[src/rtl/mem_port_arbiter.sv]
// Two-client (fetch/mem) arbiter onto a single downstream memory port.
// Optional macro ARB_ROUND_ROBIN_EN: round-robin contention instead of mem-first priority.
module mem_port_arbiter #(
    parameter int ADDR_W = 32,
    parameter int DATA_W = 32
) (
    input  logic              clk,
    input  logic              rstn,
    input  logic              fetch_request_enable,
    input  logic              freq_mode,
    input  logic [ADDR_W-1:0] freq_addr,
    input  logic [DATA_W-1:0] freq_wdata,
    input  logic [DATA_W/8-1:0] freq_wstrb,
    output logic              fetch_response_enable,
    output logic [DATA_W-1:0] fresp_data,
    input  logic              mem_request_enable,
    input  logic              mreq_mode,
    input  logic [ADDR_W-1:0] mreq_addr,
    input  logic [DATA_W-1:0] mreq_wdata,
    input  logic [DATA_W/8-1:0] mreq_wstrb,
    output logic              mem_response_enable,
    output logic [DATA_W-1:0] mresp_data,
    output logic              dram_request_enable,
    output logic              dreq_mode,
    output logic [ADDR_W-1:0] dreq_addr,
    output logic [DATA_W-1:0] dreq_wdata,
    output logic [DATA_W/8-1:0] dreq_wstrb,
    input  logic              dram_response_enable,
    input  logic [DATA_W-1:0] dresp_data,
    output logic              busy,
    output logic              arb_err
);
    localparam int STRB_W = DATA_W / 8;

    typedef struct packed {
        logic              mode;
        logic [ADDR_W-1:0] addr;
        logic [DATA_W-1:0] wdata;
        logic [STRB_W-1:0] wstrb;
    } req_t;

    typedef enum logic {IDLE, WAIT} state_t;

    state_t            state_q, state_d;
    logic [1:0]        pend_q, pend_d;
    req_t [1:0]        slot_q, slot_d;
    logic              own_q, own_d;
    req_t              dreq_q, dreq_d;
    logic              dreq_en_q, dreq_en_d;
    logic              fresp_en_q, fresp_en_d;
    logic              mresp_en_q, mresp_en_d;
    logic [DATA_W-1:0] fresp_q, fresp_d;
    logic [DATA_W-1:0] mresp_q, mresp_d;
    logic              err_q, err_d;

    req_t [1:0]        in_req;
    req_t [1:0]        cand_req;
    logic [1:0]        pulse, outst, bad, legal, cand;
    logic              win;

    // Index 0 is fetch, index 1 is mem; own_q/win use the same encoding.
    assign in_req[0] = '{freq_mode, freq_addr, freq_wdata, freq_wstrb};
    assign in_req[1] = '{mreq_mode, mreq_addr, mreq_wdata, mreq_wstrb};
    assign pulse = {mem_request_enable, fetch_request_enable};
    assign outst = (state_q == WAIT) ? {own_q, ~own_q} : 2'b00;
    assign bad   = pulse & (pend_q | outst);
    assign legal = pulse & ~bad;
    assign cand  = pend_q | legal;

`ifdef ARB_ROUND_ROBIN_EN
    logic rr_q, rr_d;

    assign win = (&cand) ? ~rr_q : cand[1];

    always_ff @(posedge clk or negedge rstn) begin
        if (!rstn) rr_q <= 1'b0;
        else       rr_q <= rr_d;
    end
`else
    assign win = cand[1];
`endif

    always_comb begin
        for (int i = 0; i < 2; i++) begin
            cand_req[i] = pend_q[i] ? slot_q[i] : in_req[i];
            slot_d[i]   = legal[i] ? in_req[i] : slot_q[i];
        end
    end

    always_comb begin
        state_d    = state_q;
        pend_d     = pend_q | legal;
        own_d      = own_q;
        dreq_d     = dreq_q;
        dreq_en_d  = 1'b0;
        fresp_en_d = 1'b0;
        mresp_en_d = 1'b0;
        fresp_d    = fresp_q;
        mresp_d    = mresp_q;
        err_d      = err_q | (|bad);
`ifdef ARB_ROUND_ROBIN_EN
        rr_d       = rr_q;
`endif
        unique case (state_q)
            IDLE: begin
                if (dram_response_enable) err_d = 1'b1;
                if (|cand) begin
                    dreq_en_d   = 1'b1;
                    dreq_d      = cand_req[win];
                    own_d       = win;
                    pend_d[win] = 1'b0;
                    state_d     = WAIT;
`ifdef ARB_ROUND_ROBIN_EN
                    rr_d        = win;
`endif
                end
            end
            WAIT: begin
                if (dram_response_enable) begin
                    state_d = IDLE;
                    if (own_q) begin
                        mresp_en_d = 1'b1;
                        mresp_d    = dresp_data;
                    end else begin
                        fresp_en_d = 1'b1;
                        fresp_d    = dresp_data;
                    end
                end
            end
            default: state_d = IDLE;
        endcase
    end

    always_ff @(posedge clk or negedge rstn) begin
        if (!rstn) begin
            state_q    <= IDLE;
            pend_q     <= '0;
            slot_q     <= '0;
            own_q      <= 1'b0;
            dreq_q     <= '0;
            dreq_en_q  <= 1'b0;
            fresp_en_q <= 1'b0;
            mresp_en_q <= 1'b0;
            fresp_q    <= '0;
            mresp_q    <= '0;
            err_q      <= 1'b0;
        end else begin
            state_q    <= state_d;
            pend_q     <= pend_d;
            slot_q     <= slot_d;
            own_q      <= own_d;
            dreq_q     <= dreq_d;
            dreq_en_q  <= dreq_en_d;
            fresp_en_q <= fresp_en_d;
            mresp_en_q <= mresp_en_d;
            fresp_q    <= fresp_d;
            mresp_q    <= mresp_d;
            err_q      <= err_d;
        end
    end

    assign dram_request_enable   = dreq_en_q;
    assign dreq_mode             = dreq_q.mode;
    assign dreq_addr             = dreq_q.addr;
    assign dreq_wdata            = dreq_q.wdata;
    assign dreq_wstrb            = dreq_q.wstrb;
    assign fetch_response_enable = fresp_en_q;
    assign mem_response_enable   = mresp_en_q;
    assign fresp_data            = fresp_q;
    assign mresp_data            = mresp_q;
    assign busy                  = (state_q == WAIT);
    assign arb_err               = err_q;
endmodule

[config.mk]
export PLATFORM = asap7
export DESIGN_NAME = mem_port_arbiter
export DESIGN_NICKNAME = d
export VERILOG_FILES = /design/src/rtl/mem_port_arbiter.sv
export SDC_FILE = /design/constraint.sdc
export NUM_CORES = 1
export LEC_CHECK = 0
export BUFFER_PORTS_ARGS = -buffer_cell BUFx2_ASAP7_75t_R
export CORE_MARGIN = 1
export CORE_UTILIZATION = 35
export CORNER = WC
export DETAILED_ROUTE_END_ITERATION = 12
export GPL_ROUTABILITY_DRIVEN = 0
export PLACE_DENSITY = 0.67
export SLEW_MARGIN = 20
export SYNTH_ARGS = -nofsm -noshare
export SYNTH_HDL_FRONTEND = slang
export SYNTH_SLANG_ARGS = --single-unit
[constraint.sdc]
# times in ps, capacitances in fF
create_clock -name clk -period 480 [get_ports clk]
set_input_delay 24 -clock clk [delete_from_list [all_inputs] [get_ports clk]]
set_output_delay 24 -clock clk [all_outputs]
set_load 5 [all_outputs]
## Word-level counts from Yosys, hierarchy flattened

Index checks and enable logic that the tools add are counted.

| word-level totals | value |
|---|---|
| bits of input ports | 175 |
| register bits | 279 |
| output and inout port bits | 138 |

| cells by class | value |
|---|---|
| order comparisons | 2 |
| mux-type cells | 21 |
| reduce and logical (&&, ||, !) cells | 6 |
| bitwise operators | 10 |

Operator list:

| cell | count |
|---|---|
| 69-bit 2-to-1 mux | 4 |
| 1-bit 2-to-1 mux | 12 |
| 2-bit AND | 3 |
| 2-bit 2-to-1 mux | 3 |
| 3-bit AND reduction | 2 |
| 2-bit inverter | 2 |
| 2-bit OR | 2 |
| 2-bit OR reduction | 2 |
| 1-bit by 2-bit < comparator with 1-bit output (second input constant) | 1 |
| 1-bit inverter | 2 |
| 1-bit one-hot mux with 2 select lines | 1 |
| 2-bit AND reduction | 1 |
| 1-bit demux with 1-bit select | 1 |
| 1-bit greater-or-equal comparator (second input constant) | 1 |
| 1-bit logical AND | 1 |
| 1-bit OR | 1 |

## Depth between registers and ports, before layout

Gate-level depths: netlist of the first run.

| logic depth | value |
|---|---|
| depth in word-level cells | 15 |
| gate-level depth with buffers | 8 |

## Least setup slack after synthesis of the first run

Ideal clock, no wire load.

| timing path | value |
|---|---|
| kind | register to register |
| start point | register pend_q[1] |
| end point | register dreq_q, in the netlist dreq_addr[20] |
| setup time | 38.1 ps |
| slack | 69.5 ps |
| buffers on the path | 3 |
| arrival time | 372.4 ps |
| cell stages (with the launch flop) | 8 |
| required time | 441.9 ps |
| cell sequence | DFFASRHQNx1 > INVx1 > OR4x1 > BUFx3 > BUFx3 > BUFx2 > AO21x1 > OAI21x1 |

| on the way | value |
|---|---|
| longest elaborated chain between the ends | 7 |
| elaborated cells on any way between the ends | 10 |

Ends and longest elaborated chain:

| what | RTL line | source |
|---|---|---|
| start: declaration | 45 | `logic [1:0] pend_q, pend_d;` |
| start signal: assignment | 149 | `pend_q <= pend_d;` |
| 2-bit OR | 66 | `assign bad = pulse & (pend_q \| outst);` |
| 2-bit AND | 66 |  |
| 2-bit inverter | 67 | `assign legal = pulse & ~bad;` |
| 2-bit AND | 67 |  |
| 2-bit OR | 68 | `assign cand = pend_q \| legal;` |
| 69-bit 2-to-1 mux (not written as such) or 2-bit OR reduction (tied branches) | 109, 107 |  |
| 69-bit 2-to-1 mux (not written as such) or 2-bit AND reduction (tied branches) | -- |  |
| end signal: assignment | 152 | `dreq_q <= dreq_d;` |
| end: declaration | 48 | `req_t dreq_q, dreq_d;` |

Several ways; a longest one is shown, not always the timed one. The select of a mux whose other input is x is not followed.
A chain may end at the register's enable or synchronous reset.

## Worst setup path in the final report of the first run

| timing path | value |
|---|---|
| start point | register state_q, in the netlist busy |
| end point | register fresp_q[23], in the netlist fresp_data[23] |

| on the way | value |
|---|---|
| longest elaborated chain between the ends | 1 |

Ends and longest elaborated chain:

| what | RTL line | source |
|---|---|---|
| start: declaration | 44 | `state_t state_q, state_d;` |
| start signal: assignment | 148 | `state_q <= state_d;` |
| 3-bit AND reduction (no source line) | -- |  |
| end signal: assignment | 156 | `fresp_q <= fresp_d;` |
| end: declaration | 52 | `logic [DATA_W-1:0] fresp_q, fresp_d;` |

Every way passes these cells.

==> results.cfg, run 1 <==
[run_status]
status = finished, final reports clean

[setup_path]
end_kind = register
r2r-start = busy$_DFF_PN0_
crit_family = buffers and inverters
rr_endpoint = fresp_data[23]$_DFFE_PN0P_
slowest_stage = DFFASRHQNx1
crit_chain = INVx2, AND3x1, BUFx2, NOR2x1, AO21x1, BUFx2
cp.buffers_inverters = 3
cp.arrival_ps = 584
cp-start-kind = register
cpPeakStageDelay_ps = 126
r2r_cells = 6
worstPathMaxFanout = 9
crit_required_ps = 596
cp_common_cell = BUFx2
reg2reg_slack_ps = 13
crit_type = reg -> reg

[sta]
period_minus_slack_ps = 467.3
post-route-period-util = 0.9735
finalClockSkew_ps = 11.87
max_slew_margin = 0.3428
hold_viol = 0
tightestPinTransition_ps = 210.3
max_clock_freq_ghz = 2.140
finalSetupViolations = 0
drv_slew = 0

[cells_and_area]
drive_gt1_frac = 0.4195
mostFrequentLayoutCells = BUFx2, AO21x1, DFFASRHQNx1, TIEHIx1, NOR2x1
final_common_cell = BUFx2
diodes = 0
stdcell_count = 2795
syn_to_final_growth_pct = 40.14
nNetsFinal = 2778

[detailed_routing]
drcViolationCount = 0
post_drt_wl_per_cell_um = 2.105
drtAntennaViolNets = 0
avgViaCountPerCell = 6.611
drtIter0Drc = 402
firstDrtPassIters = 4
vias = 18480
routed_wl_um = 5884

[pwr]
finalPower_mw = 3.614
comb_power_share = 0.569
p_sw_frac = 0.4034
peakVddDrop_uv = 6957
seqPwrFrac = 0.310
p_sw_mw = 1.458
p_clk_frac = 0.121
power_density_nw_per_um2 = 12230
internal-power_mw = 2.153
power.leakage_nw = 2771

[floorplanning]
initial_core_util = 0.3546
die_area_um2 = 704.3
core_area_um2 = 594.4
die_y_um = 26.54
die_w_um = 26.54
io_pins = 313
rows = 90

[synth]
synth_top_area_share = 0.5018
synth_cell_types = 24
synth_seq_cells = 279
syn_area_um2 = 210.8
synth_top_cell_by_area = DFFASRHQNx1
ys_warn_count = 1
synth_cells = 1511
synthTopCellsByArea = DFFASRHQNx1, AO21x1, NOR2x1
avgSynthCellArea_um2 = 0.1395
yosysSeqAreaShare = 0.5018

[clock_network]
cts_buffers = 18
cts.sinks = 279
cts_tree = done
clock_latency_ps = 126
htreeDepth = 1
clockBufferDepth = 3
cts_root_buf = BUFx8
cts_setup_buffers = 0
cts.clk_slew.worst_paths_ps = 23

[flow_run]
maxCapViolCount = 0

[place]
hpwl_um = 3658
portBuffers = 312
dp_cells = 2208

[global_route]
overflow = 0
grt_pass1_wl_um = 8918
grt_usage = 0.09617
grt_start_max_net_pins = 89
first_global_vias = 16970

[min_path]
min_from = mreq_wdata[11]
hold_class = in -> reg
min_path_cells = 6
hold_path_end = dreq_wdata[11]$_DFFE_PN0P_
-- per-stage QoR --
step	worst slack, ps	hold WS, ps	util	instance area (µm²)	TNS (ps)
2_1_floorplan	69.53	-4.248	-	222.9	0
3_3_place_gp	53.75	52.20	0.4153	246.8	0
3_5_place_dp	47.03	52.22	0.4153	246.8	0
4_1_cts	16.73	-69.71	0.4831	287.2	0
5_1_grt	-2.974	0.3412	0.4969	295.4	-2.974
6_report	12.70	3.920	0.4969	295.4	0
-- metal layers --
| layer | vias up | global-route usage | routed length (µm) |
|---|---|---|---|
| M6 | 0 | 0 | 0 |
| M4 | 176 | 0.02515 | 705 |
| M2 | 10110 | 0.2274 | 2099 |
| M3 | 1366 | 0.1955 | 2880 |
| M1 | 6827 | - | - |
| M7 | - | 0 | 0 |
| M5 | 0 | 0.02212 | 198 |
-- power by group through the flow --
stage	registers, mW	logic, mW	clock network [mW]
after floorplan	1.10	1.49	0
after global placement	1.12	1.77	0
after detailed placement	1.13	1.79	0
after CTS	1.12	1.99	0.443
after global routing	1.13	2.15	0.459
final	1.12	2.06	0.438
-- repair_timing --
item | in CTS | in global routing
hold buffers | 451 | 102
setup endpoints to repair | 0 | 0
hold endpoints to repair | 340 | 60
-- registers in the layout, summed over array words and instances (netlist names) --
| name | count |
|---|---|
| slot_q | 138 |
| dreq_addr | 32 |
| dreq_wdata | 32 |
| fresp_data | 32 |
| mresp_data | 32 |
| dreq_wstrb | 4 |
| pend_q | 2 |
| arb_err | 1 |
| busy | 1 |
| dram_request_enable | 1 |
| dreq_mode | 1 |
| fetch_response_enable | 1 |
| mem_response_enable | 1 |
| own_q | 1 |
-- tightest hold or removal path, cell delays in order --
cell and delay, ps:
BUFx2 23, BUFx2 28, NAND2x1 14, OA21x2 25, AO21x1 27, OAI21x1 13
-- cells in the mapped netlist --
cell and number:
AND2x2 2, AND3x1 2, AND4x1 66, AO211x2 1, AO21x1 338, AO221x1 1
AO22x1 1, AOI22x1 1, BUFx2 101, BUFx3 18, DFFASRHQNx1 279, INVx1 141
INVx2 1, INVx3 1, NAND2x1 142, NAND2x2 1, NOR2x1 199, OA211x2 8
OA21x2 69, OA31x2 3, OAI21x1 68, OR2x2 66, OR4x1 1, TIEHIx1 1
-- kinds of logic after synthesis --
group,Yosys count,synth area share
AOI/OAI and AO/OA,490,0.2220
and+or+nand+nor,479,0.2037
DFF,279,0.5018
buffers and inverters,262,0.07229
other,1,0.0002075
-- how the worst max path moves through the flow --
stage	endpoint	cells after the start	startpoint	slack, ps
3_3_place_gp	fresp_data[30]$_DFFE_PN0P_	4	busy$_DFF_PN0_	54
2_1_floorplan	dreq_addr[20]$_DFFE_PN0P_	7	pend_q[1]$_DFF_PN0_	70
4_1_cts	fresp_data[29]$_DFFE_PN0P_	5	busy$_DFF_PN0_	17
3_5_place_dp	fresp_data[27]$_DFFE_PN0P_	4	busy$_DFF_PN0_	47
5_1_grt	fresp_data[23]$_DFFE_PN0P_	6	busy$_DFF_PN0_	-3
6_report	fresp_data[23]$_DFFE_PN0P_	6	busy$_DFF_PN0_	13
-- final cells by class --
type | instances | area, µm²
inverter | 143 | 6.299
multi-input combinational | 969 | 89.73
sequential | 279 | 105.8
timing repair buffer | 913 | 68.77
tie | 279 | 12.20
fill | 2767 | 299.1
clock inverter | 6 | 0.4811
clock buffer | 26 | 6.867
tap | 180 | 5.249
Power figures use the tool's default switching activity.
==> run 2: changes to the inputs <==
--- a/config.mk
+++ b/config.mk
@@ -6,6 +6,7 @@
 export NUM_CORES = 1
 export LEC_CHECK = 0
 export BUFFER_PORTS_ARGS = -buffer_cell BUFx2_ASAP7_75t_R
+export CORE_ASPECT_RATIO = 1.75
 export CORE_MARGIN = 1
 export CORE_UTILIZATION = 35
 export CORNER = WC
==> run 2 against run 1 <==
Against the previous run:
- via count down 1.3%
- core utilization increased by 0.092 points
- register-to-register slack gained 2 ps
- sequential share of layout area down 0.11 points
- critical path depth unchanged
- clock-buffer cell count shrank 3
- highest routed layer unchanged
==> results.cfg, run 2 (synthesis gave the netlist of run 1 again) <==
[global_route]
grt_start_max_net_pins = 70
first_global_vias = 16920
grt_usage = 0.09400
grt_pass1_wl_um = 8824
overflow = 0

[detailed_routing]
avgViaCountPerCell = 6.396
drtAntennaViolNets = 0
drcViolationCount = 0
routed_wl_um = 5756
firstDrtPassIters = 3
post_drt_wl_per_cell_um = 2.018
vias = 18240
drtIter0Drc = 327

[cells_and_area]
seq_area_um2 = 105.8
drive_gt1_frac = 0.4193
fillCellCount = 2785
utilization = 0.4978
largest_register_ffs = 138
mostFrequentLayoutCells = BUFx2, AO21x1, DFFASRHQNx1, TIEHIx1, NOR2x1
nNetsFinal = 2779
diodes = 0
multiInputGateArea_um2 = 89.73
final_common_cell = BUFx2
syn_to_final_growth_pct = 40.56
stdcell_count = 2852
regMostFlops = slot_q

[setup_path]
crit_type = reg -> reg
r2r_cells = 6
cp.buffers_inverters = 3
r2r-start = busy$_DFF_PN0_
reg2reg_slack_ps = 14
cpPeakStageDelay_ps = 124
crit_family = buffers and inverters
cp-start-kind = register
rr_endpoint = fresp_data[14]$_DFFE_PN0P_
cp.arrival_ps = 575
setup.worst_path.start = busy$_DFF_PN0_
cp-endpoint = fresp_data[14]$_DFFE_PN0P_
end_kind = register
worstPathMaxFanout = 65
crit_cells = 6
crit_chain = INVx2, AND3x1, BUFx6f, NOR2x1, AO21x1, BUFx2
slowest_stage = DFFASRHQNx1
crit_required_ps = 590

[pwr]
p_sw_mw = 1.448
power_density_nw_per_um2 = 12030
peakVddDrop_uv = 4243
comb_power_share = 0.573
p_sw_frac = 0.4062
seqPwrFrac = 0.315
finalPower_mw = 3.565
p_clk_frac = 0.112
power.leakage_nw = 2745
internal-power_mw = 2.114

[clock_network]
cts.sinks = 279
cts_tree = done
cts.clk_slew.worst_paths_ps = 28
clockBufferDepth = 3
htreeDepth = 1
cts_buffers = 16
cts_setup_buffers = 0
clock_latency_ps = 123
cts_root_buf = BUFx8

[sta]
rsz0062_at_grt = no
hold_ws_ps = 5.509
period_minus_slack_ps = 465.5
tightestPinTransition_ps = 268.5
max_slew_margin = 0.1609
fin_tns_setup_ps = 0
drv_slew = 0
max_clock_freq_ghz = 2.148
finalClockSkew_ps = 11.31
finalSetupViolations = 0
hold_viol = 0
post-route-period-util = 0.9698

[place]
hpwl_um = 3720
portBuffers = 312
dp_cells = 2269

[floorplanning]
io_pins = 313
die_w_um = 20.55
initial_core_util = 0.3542
rows = 119
die_y_um = 34.46
die_area_um2 = 708.2
core_area_um2 = 595.1

[run_status]
status = finished, final reports clean

[flow_run]
maxCapViolCount = 0

[min_path]
hold_class = in -> reg
==> run 2: changes by cell type in the layout (fill, tap and decap cells not counted), moves of 3 or more <==
| cell | before | now |
|---|---|---|
| BUFx16f | 17 | 14 |
| BUFx6f | 13 | 16 |
| BUFx3 | 7 | 11 |
| BUFx5 | 8 | 4 |
| BUFx2 | 882 | 885 |
==> run 2: area by class of cell <==
type                       instances  share of cell area
sequential                       279              0.3570
timing repair buffer             916              0.2312
tie                              279             0.04119
clock buffer                      23             0.01988
multi-input combinational        969              0.3029
tap                              238             0.02343
inverter                         143             0.02126
clock inverter                     5            0.003199
==> run 2: how the worst min path moves through the flow <==
stage | cells after the start | startpoint | slack (ps) | end
finish | 6 | mreq_wdata[12] | 6 | dreq_wdata[12]$_DFFE_PN0P_
global route | 6 | mreq_wdata[16] | 0.9 | dreq_wdata[16]$_DFFE_PN0P_
CTS | 2 | mreq_wdata[4] | -69 | slot_q[77]$_DFFE_PN0P_
detailed placement | 2 | dram_response_enable | 54 | busy$_DFF_PN0_
floorplan | 0 | rstn | -4 | arb_err$_DFF_PN0_
global placement | 2 | dram_response_enable | 53 | busy$_DFF_PN0_
==> run 2: power by group through the flow <==
stage / clock network [mW] / registers (mW) / logic [mW]
2_1_floorplan: 0 / 1.10 / 1.49
3_3_place_gp: 0 / 1.12 / 1.77
3_5_place_dp: 0 / 1.13 / 1.79
4_1_cts: 0.404 / 1.12 / 1.99
5_1_grt: 0.421 / 1.14 / 2.14
6_report: 0.398 / 1.12 / 2.04
==> run 2: timing repair <==
item                                    4_1_cts  5_1_grt
hold endpoints to repair                    344       50
hold buffers                                460       95
endpoints found under the setup margin        0        1
==> run 2: worst register-to-register path, stage by stage (launching register included) <==
cell and delay (ps):
DFFASRHQNx1 124, INVx2 49, AND3x1 61, BUFx6f 82
NOR2x1 68, AO21x1 40, BUFx2 30
==> run 2: metal layers <==
metal	vias up	track usage	routed length [µm]
M1	6827	-	-
M2	10040	0.2134	2043
M3	1256	0.2025	2957
M4	124	0.02214	599
M5	0	0.01911	155
M6	0	0	0
M7	-	0	0
==> run 2: per-stage QoR <==
step	worst slack (ps)	area (µm²)
final	14.50	296.3
after global routing	2.235	296.3
after CTS	11.08	289.3
after detailed placement	35.94	248.8
after global placement	43.91	248.8
after floorplan	69.53	222.9
==> run 3: changes to the inputs <==
--- a/config.mk
+++ b/config.mk
@@ -10,6 +10,7 @@
 export CORE_MARGIN = 1
 export CORE_UTILIZATION = 35
 export CORNER = WC
+export CTS_BUF_LIST = BUFx8_ASAP7_75t_R
 export DETAILED_ROUTE_END_ITERATION = 12
 export GPL_ROUTABILITY_DRIVEN = 0
 export PLACE_DENSITY = 0.67
==> constraint.sdc (replaced) <==
# times in ps, capacitances in fF
create_clock -name clk -period 480 [get_ports clk]
set_input_delay 24 -clock clk [delete_from_list [all_inputs] [get_ports clk]]
set_output_delay 24 -clock clk [all_outputs]
set_load 1 [all_outputs]
==> run 3 against run 2 <==
Against the previous run:
- worst setup slack improved by 6.4 ps
- sequential power barely moved
- fmax grew 1.4%
- clock-buffer cell count up 20
- global-route usage is 0.15 points higher
==> results.cfg, run 3 (synthesis gave the netlist of run 1 again) <==
[setup_path]
cpPeakStageDelay_ps = 124
slowest_stage = DFFASRHQNx1
crit_chain = INVx2, AND3x1, BUFx6f, NOR2x1, AO21x1, BUFx2
end_kind = register
cp.arrival_ps = 566
crit_family = buffers and inverters
crit_required_ps = 587
r2r-start = busy$_DFF_PN0_
crit_type = reg -> reg
cp.buffers_inverters = 3
worstPathMaxFanout = 65
setup.worst_path.start = busy$_DFF_PN0_
cp-start-kind = register

[cells_and_area]
diodes = 0
fillCellCount = 2805
regMostFlops = slot_q
drive_gt1_frac = 0.4224
final_common_cell = BUFx2
multiInputGateArea_um2 = 89.73
stdcell_count = 2880
mostFrequentLayoutCells = BUFx2, AO21x1, DFFASRHQNx1, TIEHIx1, NOR2x1
nNetsFinal = 2795
largest_register_ffs = 138
syn_to_final_growth_pct = 41.21
seq_area_um2 = 105.8

[clock_network]
cts_setup_buffers = 0
cts.sinks = 279
clock_latency_ps = 116
htreeDepth = 2
cts_tree = done
cts_root_buf = BUFx8
clockBufferDepth = 3
cts_buffers = 35
cts.clk_slew.worst_paths_ps = 23

[global_route]
grt_util_m2 = 0.2103
gr-max-usage-layer = M2
grt_usage = 0.09551
grt_start_max_net_pins = 70
m3_usage = 0.2057
overflow = 0
grt_pass1_wl_um = 8929
first_global_vias = 17180
grtUsagem4 = 0.02623

[detailed_routing]
m2Wirelength_um = 2020
drtIter0Drc = 281
firstDrtPassIters = 3
drtAntennaViolNets = 0
routed_wl_um = 5802
dr_wl_m4_um = 618
avgViaCountPerCell = 6.367
drcViolationCount = 0
wl_m3_um = 2978
vias = 18340
post_drt_wl_per_cell_um = 2.015

[min_path]
min_from = dram_response_enable
hold_class = in -> reg

[sta]
max_clock_freq_ghz = 2.178
drv_slew = 0
fin_tns_setup_ps = 0
post-route-period-util = 0.9564
period_minus_slack_ps = 459.1
rsz0062_at_grt = no
hold_viol = 0
finalSetupViolations = 0
max_slew_margin = 0.1953
tightestPinTransition_ps = 257.5
finalClockSkew_ps = 7.814

[place]
dp_cells = 2269
hpwl_um = 3720
portBuffers = 312

[flow_run]
maxCapViolCount = 0

[floorplanning]
die_y_um = 34.46
io_pins = 313
die_w_um = 20.55
core_area_um2 = 595.1
initial_core_util = 0.3542
rows = 119
die_area_um2 = 708.2

[pwr]
peakVddDrop_uv = 4101
power_density_nw_per_um2 = 11390
power.leakage_nw = 2761

[run_status]
status = finished, final reports clean
[run 3: cell count changes in the layout (fill, tap and decap cells not counted), sizes merged]
cell     delta
INV        +13
BUF        +17
CKINVDC     -2
[run 3: timing repair]
action | 4_1_cts | 5_1_grt
setup endpoints to repair | 0 | 1
hold buffers | 466 | 86
endpoints found under the hold margin | 344 | 39
[run 3: tightest hold or removal path, cell delays in order]
cell and delay (ps):
BUFx2 19, BUFx2 31, BUFx2 30, OAI21x1 12, BUFx2 27
[run 3: area by class of cell]
type	instances	share of cell area
timing repair buffer	913	0.2294
tie	279	0.04100
inverter	143	0.02116
sequential	279	0.3553
clock buffer	43	0.02528
tap	238	0.02332
clock inverter	16	0.003086
multi-input combinational	969	0.3015
[run 3: power breakdown]
part / switching [mW] / internal, mW
sequential: 0.187 / 0.935
clock: 0.198 / 0.244
combinational: 0.854 / 0.969
total: 1.24 / 2.15
[run 3: final timing paths]
kind / endpoint / slack, ps / cells past startpoint
min in group asynchronous: slot_q[33]$_DFFE_PN0P_ / 10 / 4
worst min register to register: dreq_addr[12]$_DFFE_PN0P_ / 101 / 2
worst max register to register: fresp_data[14]$_DFFE_PN0P_ / 21 / 6
max in group asynchronous: dreq_addr[29]$_DFFE_PN0P_ / 398 / 4
worst max-delay path: fresp_data[14]$_DFFE_PN0P_ / 21 / 6
worst min-delay path: busy$_DFF_PN0_ / 4 / 5
[run 3: per-stage QoR]
| step | instance area (µm²) | setup slack, ps | util | hold WS (ps) | total power [mW] |
|---|---|---|---|---|---|
| final | 297.6 | 20.92 | 0.5001 | 4.256 | 3.390 |
| after global routing | 297.6 | 12.67 | 0.5001 | 0.4167 | 3.524 |
| after CTS | 291.4 | 11.47 | 0.4896 | -61.77 | 3.347 |
| after detailed placement | 248.8 | 35.94 | 0.4181 | 53.63 | 2.697 |
| after global placement | 248.8 | 43.91 | 0.4181 | 53.09 | 2.674 |
| after floorplan | 222.9 | 69.53 | - | -4.248 | 2.366 |
[run 3: per-layer routing]
| metal | vias to the layer above | share of wire |
|---|---|---|
| M4 | 142 | 0.11 |
| M2 | 10080 | 0.35 |
| M6 | 0 | 0 |
| M7 | - | 0 |
| M5 | 0 | 0.032 |
| M3 | 1248 | 0.51 |
| M1 | 6871 | - |
